[config.mk]
export PLATFORM = ihp-sg13g2
export DESIGN_NAME = aes_share_sequencer
export DESIGN_NICKNAME = d
export VERILOG_FILES = /design/src/rtl/aes_seq_pkg.sv /design/src/rtl/aes_seq_lfsr16.sv /design/src/rtl/aes_share_sequencer.sv
export SDC_FILE = /design/constraint.sdc
export NUM_CORES = 2
export LEC_CHECK = 0
export ABC_AREA = 1
export ABC_CLOCK_PERIOD_IN_PS = 3050
export BUFFER_PORTS_ARGS = -buffer_cell sg13g2_buf_4
export CAP_MARGIN = 20
export CORE_MARGIN = 20
export CORE_UTILIZATION = 50
export CTS_BUF_LIST = sg13g2_buf_16
export DETAILED_ROUTE_END_ITERATION = 12
export PLACE_DENSITY = 0.73
export RECOVER_POWER = 100
export SYNTH_ARGS = -nofsm -noshare
export SYNTH_HDL_FRONTEND = slang
export SYNTH_SLANG_ARGS = --single-unit
[constraint.sdc]
create_clock -name clk -period 3.05 [get_ports clk]
set_input_delay 0 -clock clk [delete_from_list [all_inputs] [get_ports clk]]
set_output_delay 0 -clock clk [all_outputs]
set_load 0.005 [all_outputs]
[src/rtl/aes_seq_pkg.sv]
// Shared types, sizes and byte helpers for the AES share sequencer.
package aes_seq_pkg;

    localparam int unsigned NBYTES = 16;
    localparam int unsigned BLK_W  = 8 * NBYTES;
    localparam int unsigned CNT_W  = 4;

    // Fibonacci taps 16,14,13,11 expressed as bit positions 15,13,12,10.
    localparam logic [15:0] LFSR_TAPS = 16'hB400;

    typedef enum logic [2:0] {
        ST_IDLE    = 3'd0,
        ST_LOAD    = 3'd1,
        ST_RUN     = 3'd2,
        ST_COLLECT = 3'd3,
        ST_HOLD    = 3'd4
    } seq_state_e;

    // Byte idx of a block; byte 0 sits in the most significant lane.
    function automatic logic [7:0] sel_byte(input logic [BLK_W-1:0] blk,
                                            input logic [CNT_W-1:0] idx);
        logic [BLK_W-1:0] sh;
        sh = blk << {idx, 3'b000};
        return sh[BLK_W-1 -: 8];
    endfunction

    // Replace byte idx of a block, leaving the other bytes untouched.
    function automatic logic [BLK_W-1:0] put_byte(input logic [BLK_W-1:0] blk,
                                                  input logic [CNT_W-1:0] idx,
                                                  input logic [7:0]       b);
        logic [BLK_W-1:0] mask;
        logic [BLK_W-1:0] val;
        mask = {8'hFF, {(BLK_W-8){1'b0}}} >> {idx, 3'b000};
        val  = {b,     {(BLK_W-8){1'b0}}} >> {idx, 3'b000};
        return (blk & ~mask) | val;
    endfunction

endpackage

[src/rtl/aes_seq_lfsr16.sv]
// 16-bit left-shifting Fibonacci LFSR supplying fresh mask bits.
module aes_seq_lfsr16
    import aes_seq_pkg::*;
#(
    parameter logic [15:0] SEED  = 16'hACE1,
    parameter int unsigned OUT_W = 16
) (
    input  logic             clk,
    input  logic             rstn,
    input  logic             en,
    input  logic             load,
    input  logic [15:0]      seed,
    output logic [OUT_W-1:0] q
);

    logic [15:0] q_q;
    logic [15:0] q_d;

    // Reseed wins over stepping; an all-zero seed would lock up, so it maps to SEED.
    always_comb begin
        q_d = q_q;
        if (load) begin
            q_d = (seed == 16'h0000) ? SEED : seed;
        end else if (en) begin
            q_d = {q_q[14:0], ^(q_q & LFSR_TAPS)};
        end
    end

    // State register.
    always_ff @(posedge clk or negedge rstn) begin
        if (!rstn) begin
            q_q <= SEED;
        end else begin
            q_q <= q_d;
        end
    end

    assign q = q_q[OUT_W-1:0];

endmodule

[src/rtl/aes_share_sequencer.sv]
// Feeds masked plaintext/key shares bytewise into a masked AES core and
// gathers the masked ciphertext bytes back; the two shares never meet here.
module aes_share_sequencer
    import aes_seq_pkg::*;
#(
    parameter int unsigned TIMEOUT_CYC = 2048,
    parameter logic [15:0] LFSR_SEED   = 16'hACE1
) (
    input  logic         clk,
    input  logic         rstn,
    input  logic         in_valid,
    output logic         in_ready,
    input  logic [127:0] pt_sh0,
    input  logic [127:0] pt_sh1,
    input  logic [127:0] key_sh0,
    input  logic [127:0] key_sh1,
    input  logic         seed_load,
    input  logic [15:0]  seed,
    output logic         out_valid,
    input  logic         out_ready,
    output logic [127:0] ct_sh0,
    output logic [127:0] ct_sh1,
    output logic         out_err,
    output logic         busy,
    output logic [7:0]   core_plain0,
    output logic [7:0]   core_plain1,
    output logic [7:0]   core_key0,
    output logic [7:0]   core_key1,
    output logic         core_pk_valid,
    output logic [3:0]   core_random,
    input  logic [7:0]   core_cipher0,
    input  logic [7:0]   core_cipher1,
    input  logic         core_done
);

    localparam int unsigned       RUN_W    = (TIMEOUT_CYC > 2) ? $clog2(TIMEOUT_CYC) : 1;
    localparam logic [RUN_W-1:0]  RUN_LAST = RUN_W'(TIMEOUT_CYC - 1);
    localparam logic [CNT_W-1:0]  CNT_LAST = CNT_W'(NBYTES - 1);

    seq_state_e       state_q, state_d;
    logic [CNT_W-1:0] cnt_q, cnt_d;
    logic [RUN_W-1:0] run_cnt_q, run_cnt_d;

    logic [BLK_W-1:0] pt0_q, pt0_d, pt1_q, pt1_d;
    logic [BLK_W-1:0] key0_q, key0_d, key1_q, key1_d;
    logic [BLK_W-1:0] ct0_q, ct0_d, ct1_q, ct1_d;
    logic             err_q, err_d;

    logic             in_ready_q, in_ready_d;
    logic             out_valid_q, out_valid_d;
    logic             busy_q, busy_d;
    logic             pk_valid_q, pk_valid_d;
    logic [7:0]       plain0_q, plain0_d, plain1_q, plain1_d;
    logic [7:0]       lkey0_q, lkey0_d, lkey1_q, lkey1_d;

    logic             xfer_c;
    logic             lfsr_en_c;
    logic             lfsr_load_c;

    assign xfer_c      = in_valid & in_ready_q;
    assign lfsr_en_c   = (state_q == ST_LOAD) || (state_q == ST_RUN) || (state_q == ST_COLLECT);
    assign lfsr_load_c = seed_load && (state_q == ST_IDLE);

    // Mask source; advances only while the core is being fed or is computing.
    aes_seq_lfsr16 #(
        .SEED  (LFSR_SEED),
        .OUT_W (4)
    ) u_lfsr (
        .clk  (clk),
        .rstn (rstn),
        .en   (lfsr_en_c),
        .load (lfsr_load_c),
        .seed (seed),
        .q    (core_random)
    );

    // Next-state, datapath and registered-output decode.
    always_comb begin
        state_d   = state_q;
        cnt_d     = cnt_q;
        run_cnt_d = run_cnt_q;
        pt0_d     = pt0_q;
        pt1_d     = pt1_q;
        key0_d    = key0_q;
        key1_d    = key1_q;
        ct0_d     = ct0_q;
        ct1_d     = ct1_q;
        err_d     = err_q;

        unique case (state_q)
            ST_IDLE: begin
                if (xfer_c) begin
                    state_d   = ST_LOAD;
                    cnt_d     = '0;
                    run_cnt_d = '0;
                    pt0_d     = pt_sh0;
                    pt1_d     = pt_sh1;
                    key0_d    = key_sh0;
                    key1_d    = key_sh1;
                    ct0_d     = '0;
                    ct1_d     = '0;
                    err_d     = 1'b0;
                end
            end
            ST_LOAD: begin
                if (cnt_q == CNT_LAST) begin
                    state_d   = ST_RUN;
                    cnt_d     = '0;
                    run_cnt_d = '0;
                end else begin
                    cnt_d = cnt_q + CNT_W'(1);
                end
            end
            ST_RUN: begin
                // Done takes priority over a timeout landing in the same cycle.
                if (core_done) begin
                    ct0_d   = put_byte(ct0_q, '0, core_cipher0);
                    ct1_d   = put_byte(ct1_q, '0, core_cipher1);
                    state_d = ST_COLLECT;
                    cnt_d   = CNT_W'(1);
                end else if (run_cnt_q == RUN_LAST) begin
                    state_d = ST_HOLD;
                    err_d   = 1'b1;
                    ct0_d   = '0;
                    ct1_d   = '0;
                end else begin
                    run_cnt_d = run_cnt_q + RUN_W'(1);
                end
            end
            ST_COLLECT: begin
                // The core streams one byte per cycle after done; no handshake here.
                ct0_d = put_byte(ct0_q, cnt_q, core_cipher0);
                ct1_d = put_byte(ct1_q, cnt_q, core_cipher1);
                if (cnt_q == CNT_LAST) begin
                    state_d = ST_HOLD;
                    cnt_d   = '0;
                end else begin
                    cnt_d = cnt_q + CNT_W'(1);
                end
            end
            ST_HOLD: begin
                if (out_ready) begin
                    state_d = ST_IDLE;
                    err_d   = 1'b0;
                end
            end
            default: begin
                state_d = ST_IDLE;
            end
        endcase

        in_ready_d  = (state_d == ST_IDLE);
        busy_d      = (state_d != ST_IDLE);
        out_valid_d = (state_d == ST_HOLD);
        pk_valid_d  = (state_d == ST_LOAD);

        // Core lanes are quiet outside LOAD so no share residue leaks to the core.
        plain0_d = '0;
        plain1_d = '0;
        lkey0_d  = '0;
        lkey1_d  = '0;
        if (state_d == ST_LOAD) begin
            plain0_d = sel_byte(pt0_d, cnt_d);
            plain1_d = sel_byte(pt1_d, cnt_d);
            lkey0_d  = sel_byte(key0_d, cnt_d);
            lkey1_d  = sel_byte(key1_d, cnt_d);
        end
    end

    // Control and output registers.
    always_ff @(posedge clk or negedge rstn) begin
        if (!rstn) begin
            state_q     <= ST_IDLE;
            cnt_q       <= '0;
            run_cnt_q   <= '0;
            err_q       <= 1'b0;
            in_ready_q  <= 1'b1;
            busy_q      <= 1'b0;
            out_valid_q <= 1'b0;
            pk_valid_q  <= 1'b0;
            plain0_q    <= '0;
            plain1_q    <= '0;
            lkey0_q     <= '0;
            lkey1_q     <= '0;
        end else begin
            state_q     <= state_d;
            cnt_q       <= cnt_d;
            run_cnt_q   <= run_cnt_d;
            err_q       <= err_d;
            in_ready_q  <= in_ready_d;
            busy_q      <= busy_d;
            out_valid_q <= out_valid_d;
            pk_valid_q  <= pk_valid_d;
            plain0_q    <= plain0_d;
            plain1_q    <= plain1_d;
            lkey0_q     <= lkey0_d;
            lkey1_q     <= lkey1_d;
        end
    end

    // Share and result registers.
    always_ff @(posedge clk or negedge rstn) begin
        if (!rstn) begin
            pt0_q  <= '0;
            pt1_q  <= '0;
            key0_q <= '0;
            key1_q <= '0;
            ct0_q  <= '0;
            ct1_q  <= '0;
        end else begin
            pt0_q  <= pt0_d;
            pt1_q  <= pt1_d;
            key0_q <= key0_d;
            key1_q <= key1_d;
            ct0_q  <= ct0_d;
            ct1_q  <= ct1_d;
        end
    end

    assign in_ready      = in_ready_q;
    assign busy          = busy_q;
    assign out_valid     = out_valid_q;
    assign out_err       = err_q;
    assign ct_sh0        = ct0_q;
    assign ct_sh1        = ct1_q;
    assign core_pk_valid = pk_valid_q;
    assign core_plain0   = plain0_q;
    assign core_plain1   = plain1_q;
    assign core_key0     = lkey0_q;
    assign core_key1     = lkey1_q;

endmodule
## Yosys cells after proc, flatten, opt, wreduce, memory -nomap -nowiden

Cells that the tools add are included.

- Muxes and demuxes: 42
- Equal/unequal tests: 15
- Reductions and logical operators: 16
- Shift operators: 7
- Bitwise operators: 8
- Add/sub/neg operators: 2

Operator list:

| kind | count |
|---|---|
| 128-bit 2-to-1 mux | 12 |
| 128-bit one-hot mux with 3 select lines | 2 |
| 128-bit by 7-bit << shifter with 128-bit output | 4 |
| 128-bit AND | 2 |
| 120-bit by 128-bit OR with 128-bit output | 2 |
| 128-bit OR | 2 |
| 128-bit by 7-bit right shift with 128-bit output | 2 |
| 128-bit NOT | 1 |
| 128-bit by 7-bit right shift with 128-bit output, first input constant | 1 |
| 16-bit 2-to-1 mux | 3 |
| 11-bit 2-to-1 mux | 4 |
| 11-bit one-hot mux with 3 select lines | 1 |
| 8-bit 2-to-1 mux | 4 |
| 3-bit 2-to-1 mux | 6 |
| 16-bit logical NOT | 1 |
| 16-bit parity | 1 |
| 3-bit one-hot mux with 5 select lines | 1 |
| 4-bit 2-to-1 mux | 3 |
| 4-bit one-hot mux with 3 select lines | 1 |
| 3-bit nonzero test | 4 |
| 11-bit by 1-bit adder with 11-bit output, second input constant | 1 |
| 11-bit == test, second input constant | 1 |
| 5-bit AND reduction | 2 |
| 2-bit != test, second input constant | 4 |
| 16 further kinds | 25 |

- Bits in registers: 839
- Logic and storage cells: 109
- Input bits: 550
- Output and inout port bits: 297

## Depth between registers and ports, before layout

- Word-level depth: 6
- Gate-level depth with buffers: 18
- Depth with buffers taken out: 12

## Cells and area by module

A second synthesis with hierarchy kept.

- Cell total of the unflattened synthesis: 5,701
- Area total of the unflattened synthesis: 85,221.4 µm²

Modules (own cells, without submodules):

| module | seq. area each (µm²) | area each (µm²) | cells an instance | times used |
|---|---|---|---|---|
| aes_share_sequencer | 40,268.8 | 83,483.5 | 5,576 | 1 |
| aes_seq_lfsr16 | 783.8 | 1,737.9 | 125 | 1 |

## Worst setup path before layout

OpenSTA, ideal clock, no wires.

- Path type: register -> register
- Start point: register cnt_q[2]
- End point: register lkey0_q[1], in the netlist core_key0[1]
- Clock period less this slack: 1.443 ns
- Arrival time: 1.317 ns
- Path slack: 1.607 ns
- Setup time: 0.126 ns
- Path buffers: 7
- Required time: 2.924 ns
- Cell stages (with the launch flop): 18
- Path through: dfrbpq_1 > buf_8 > nand3_1 > buf_4 > nand2_1 > nand3_1 > buf_4 > nand2_1 > buf_4 > inv_2 > buf_8 > buf_8 > buf_8 > nand2_1 > nand2_1 > nand3_1 > nand3_1 > a21oi_1

- Cells in the longest elaborated chain, start to end: 5
- Elaborated cells on any way between the ends: 12
- Classes of those cells: add/sub (1); eq/ne (2); shift (1); mux (8)

RTL lines:

| what | line | text |
|---|---|---|
| start: declaration | aes_share_sequencer.sv:41 | `logic [CNT_W-1:0] cnt_q, cnt_d;` |
| start signal: assignment | aes_share_sequencer.sv:187 | `cnt_q <= cnt_d;` |
| 4-bit by 1-bit adder with 4-bit output or 4-bit == test (tied branches) | - |  |
| 4-bit 2-to-1 mux, or another cell as far along | aes_share_sequencer.sv:106, aes_share_sequencer.sv:134 |  |
| 4-bit one-hot mux with 3 select lines or 3-bit one-hot mux with 5 select lines (tied branches) | aes_share_sequencer.sv:90 | `unique case (state_q)` |
| 128-bit by 7-bit << shifter with 128-bit output or 3-bit by 1-bit == test with 1-bit output (tied branches) | aes_seq_pkg.sv:23, aes_share_sequencer.sv:162 |  |
| 8-bit 2-to-1 mux * | aes_share_sequencer.sv:162 | `if (state_d == ST_LOAD) begin` |
| net lkey0_d[1] | aes_share_sequencer.sv:54 | `logic [7:0] lkey0_q, lkey0_d, lkey1_q, lkey1_d;` |
| end signal: assignment | aes_share_sequencer.sv:196 | `lkey0_q <= lkey0_d;` |
| end: declaration | aes_share_sequencer.sv:54 |  |

Mark *: on every way through the listed nets, which the timed path passes. The rest lies on a longest branch.
A chain may end at the register's enable or synchronous reset.

## Final worst setup path

- Start point: register in_ready_q, in the netlist in_ready
- End point: register plain0_q[4], in the netlist core_plain0[4]

- Cells in the longest elaborated chain, start to end: 5
- Elaborated cells on any way between the ends: 10
- Classes of those cells: eq/ne (1); shift (1); mux (7); bitwise (1)

RTL lines:

| what | line | text |
|---|---|---|
| start: declaration | aes_share_sequencer.sv:49 | `logic in_ready_q, in_ready_d;` |
| start signal: assignment | aes_share_sequencer.sv:190 | `in_ready_q <= in_ready_d;` |
| 1-bit AND * | aes_share_sequencer.sv:60 | `assign xfer_c = in_valid & in_ready_q;` |
| 4-bit 2-to-1 mux, or another cell as far along | aes_share_sequencer.sv:92 | `if (xfer_c) begin` |
| 4-bit one-hot mux with 3 select lines, or another cell as far along | aes_share_sequencer.sv:90 |  |
| 128-bit by 7-bit << shifter with 128-bit output or 3-bit by 1-bit == test with 1-bit output (tied branches) | aes_seq_pkg.sv:23, aes_share_sequencer.sv:162 |  |
| 8-bit 2-to-1 mux * | aes_share_sequencer.sv:162 |  |
| net plain0_d[4] | aes_share_sequencer.sv:53 | `logic [7:0] plain0_q, plain0_d, plain1_q, plain1_d;` |
| end signal: assignment | aes_share_sequencer.sv:194 | `plain0_q <= plain0_d;` |
| end: declaration | aes_share_sequencer.sv:53 |  |

Marks and branches as above.

==> flow_summary_export.csv <==
group,metric,value,unit
outcome,outcome,"finished, violations left",
outcome,failed_checks,"fanout limit",
routing,remaining_routing_drc_violations,0,
timing,final_max_slew_viol_count,0,
routing,wl_per_cell,36.0,um
place,routabilityCongestion,0.586,
floorplanning,core-area,0.168,mm2
setup_path,critPathSlowestCell,"nand2_1",
setup_path,crit_path_start_kind,"register",
floorplanning,die_h,452,um
pwr,power.leakage,4520,nW
setup_path,cp_data_arrival_time,3.03,ns
global_routing,grt.metal2_usage,0.404,
clock_network,tritoncts_num_sinks,838,
final_layout,finalNetCount,8069,
clock_network,cts_max_path_buffers,3,
synthesis,yosys_warnings,1,
timing,layout_min_cycle_time,2.82,ns
synthesis,synth_compound_gate_area_share,0.128,
final_layout,layout_common_cells,"990 x nand2_1, 838 x dfrbpq_1, 813 x buf_1",
clock_network,clock_pin_slew_of_the_registers_on_the_worst_case_setup_and_hold_paths,0.03,ns
setup_path,count_of_buffer_and_inverter_cells_on_the_critical_path,7,
floorplanning,ios,847,
clock_network,cts_tree,"built",
synthesis,post_synth_mux_area_share,0,
synthesis,synth_ff_type,"dfrbpq_1",
timing,timing.final.crit_share,0.924,
clock_network,ctsHtreeMaxLevel,4,
final_layout,mostFrequentLayoutCell,"nand2_1",
timing,setup_tns,0,ns
setup_path,cpLargestDelayFamily,"buffers and inverters",
synthesis,post_synth_design_cell_area,0.0848,mm2
synthesis,xor_xnor_share_of_the_synthesized_area,0.000342,
synthesis,synth-seq-cells,838,
timing,worst_slew_margin_rel,0.746,
clock_network,cts-resized-gates,0,
global_routing,largest_net_degree_at_the_start_of_global_routing,17,
floorplanning,std_cell_rows,108,
synthesis,syn_nets,6231,
global_routing,gr-usage-metal3,0.243,
setup_path,timing.critical_path.cells,"inv_1, nand2_1, inv_1, nand2_1, buf_8, buf_1, buf_1, buf_2, buf_1, nand2b_1, o21ai_1, nand2_1, nand3_1, nand3_1, nand3_1, a21oi_1",
timing,worst_slew_pin_slew,0.637,ns
synthesis,synth_top_cells_by_area,"dfrbpq_1 48%, nand2_2 6.5%, nand2_1 6.4%",
synthesis,synth.distinct_cells,33,
floorplanning,die_width,452,um
pwr,total_power,0.0513,W
timing,skew,0.0194,ns
synthesis,synth.largest_area_cell,"dfrbpq_1",
pwr,vdd_ir_drop_max,12.8,mV
global_routing,first_global_vias,45877,
routing,detail_route.vias_per_cell,6.41,
routing,num_vias,48244,
routing,drt_iter0_markers,4245,
hold_path,hold_path_class,"in -> reg",
global_routing,initial_antenna_violation_count,7,
routing,final_antenna_net_count,0,
floorplanning,n_tap_cell,0,
clock_network,clockRootBuffer,"buf_16",
final_layout,area.growth.synth_to_final,30.1,%
synthesis,yosysTopAreaCellShare,0.484,
synthesis,post_synth.cell_area_avg,14.9,um2
clock_network,cts_buffers,122,
setup_path,crit_path_end_kind,"register",
place,port_buffers,846,
timing,fanout_violations,1,
setup_path,critPathRequiredTime,3.27,ns
timing,hold_violations,0,
global_routing,grt.overflow.total,0,
place,detailedPlacementHpwl,204000,um
routing,1st_pass_router_iterations,5,
synthesis,synth_comb_area_leader,"simple AND/OR/NAND/NOR gates",
routing,drt_wl_total,271000,um
synthesis,syn_inst,5681,
global_routing,grt_use_total,0.165,
floorplanning,initial_core_util,0.505,
global_routing,grt_pass1_wl,380000,um
timing,setup_viol,0,
global_routing,groute.layer.metal4.usage,0.0313,
synthesis,post_synth_and_or_nand_nor_area_fraction,0.279,
global_routing,grt_busiest_layer,"Metal2",
timing,maxClockFrequency,355,MHz
pwr,power.density,465,mW/mm2
timing,grt_setup_unrepaired,"false",
final_layout,share_of_post_route_cells_with_drive_strength_above_1,0.128,
job,cap_viol_max_count,0,
setup_path,cp_slowest_stage_delay,0.44,ns
clock_network,clock_latency,0.37,ns
setup_path,timing.setup.critical_path_class,"reg -> reg",
synthesis,synth_seq_area_share,0.484,
floorplanning,die-area,0.204,mm2
setup_path,critical_path_peak_fanout,8,
-- cells in the mapped netlist, types with 3 or more instances --
master and instances:
a21oi_1 510, a22oi_1 263, buf_1 142, buf_16 29, buf_2 184, buf_4 38
buf_8 56, dfrbpq_1 838, inv_1 589, inv_2 4, nand2_1 748, nand2_2 505
nand2b_1 512, nand3_1 271, nand3b_1 192, nor2_1 389, nor2b_1 3, nor3_1 17
nor4_1 4, o21ai_1 367
-- per-layer routing --
metal	up-vias	routed length, um
Metal5	-	530
Metal4	52	28500
Metal3	2724	113000
Metal2	22880	130000
Metal1	22588	-
-- state kept, by name (all words and copies together) (netlist names), 2 cells and up --
name,cells
cnt_q,4
core_key0,8
core_key1,8
core_plain0,8
core_plain1,8
ct_sh0,128
ct_sh1,128
key0_q,128
key1_q,128
pt0_q,128
pt1_q,128
run_cnt_q,11
state_q,2
u_lfsr.q_q,16
-- what timing repair did --
| item | CTS | global route |
|---|---|---|
| setup endpoints to repair | 0 | 0 |
| setup buffers | 0 | 0 |
| hold buffers | 551 | 0 |
| hold endpoints to repair | 547 | 0 |
-- layout make-up --
type / count / area [um2]
multi-input combinational: 3798 / 33700
clock inverter: 1 / 7.26
antenna: 2 / 10.9
inverter: 596 / 3260
clock buffer: 129 / 5850
sequential: 838 / 41100
timing repair buffer: 2163 / 26400
fill: 8063 / 57700
-- worst paths after layout --
kind | from | cells past startpoint | endpoint | slack [ns]
worst max-delay path | in_ready | 16 | core_plain0[4] | 0.23
worst min-delay path | seed_load | 5 | u_lfsr.q_q[0] | 0.13
worst max register to register | in_ready | 16 | core_plain0[4] | 0.23
worst min register to register | u_lfsr.q_q[11] | 2 | u_lfsr.q_q[11] | 0.29
max in group asynchronous | rstn | 6 | key0_q[116] | 1.46
min in group asynchronous | rstn | 2 | pt0_q[27] | 0.29
-- where the power goes --
part,internal [W],total (W),switching [W]
registers,0.0212,0.0227,0.00141
logic,0.00673,0.0191,0.0123
clock network,0.00614,0.00955,0.00341
total,0.0341,0.0513,0.0172
-- worst min-delay path: stages --
cell and delay [ns]:
buf_4 0.06, nand2_1 0.14, nor3_1 0.08, nor3_1 0.12, a21oi_1 0.05
-- logic make-up (layout without fill, tap and decap cells) --
group / after synthesis / in the layout
flops: 838 / 838
other cells: 0 / 2
compound gates: 1144 / 1144
simple gates: 2652 / 2652
buf+inv: 1045 / 2889
xor+xnor: 2 / 2
-- through the flow --
step	hold slack [ns]	util	area [um2]	cells	setup slack (ns)
after global routing	0.0712	0.657	110000	7527	0.0393
after CTS	0.0138	0.666	112000	7525	0.339
after global placement	0.182	0.577	97000	6844	0.362
after floorplan	0.0970	-	84800	5681	1.61
final	0.133	0.657	110000	7527	0.232
after detailed placement	0.183	0.577	97000	6844	0.353
Power figures use the tool's default switching activity.
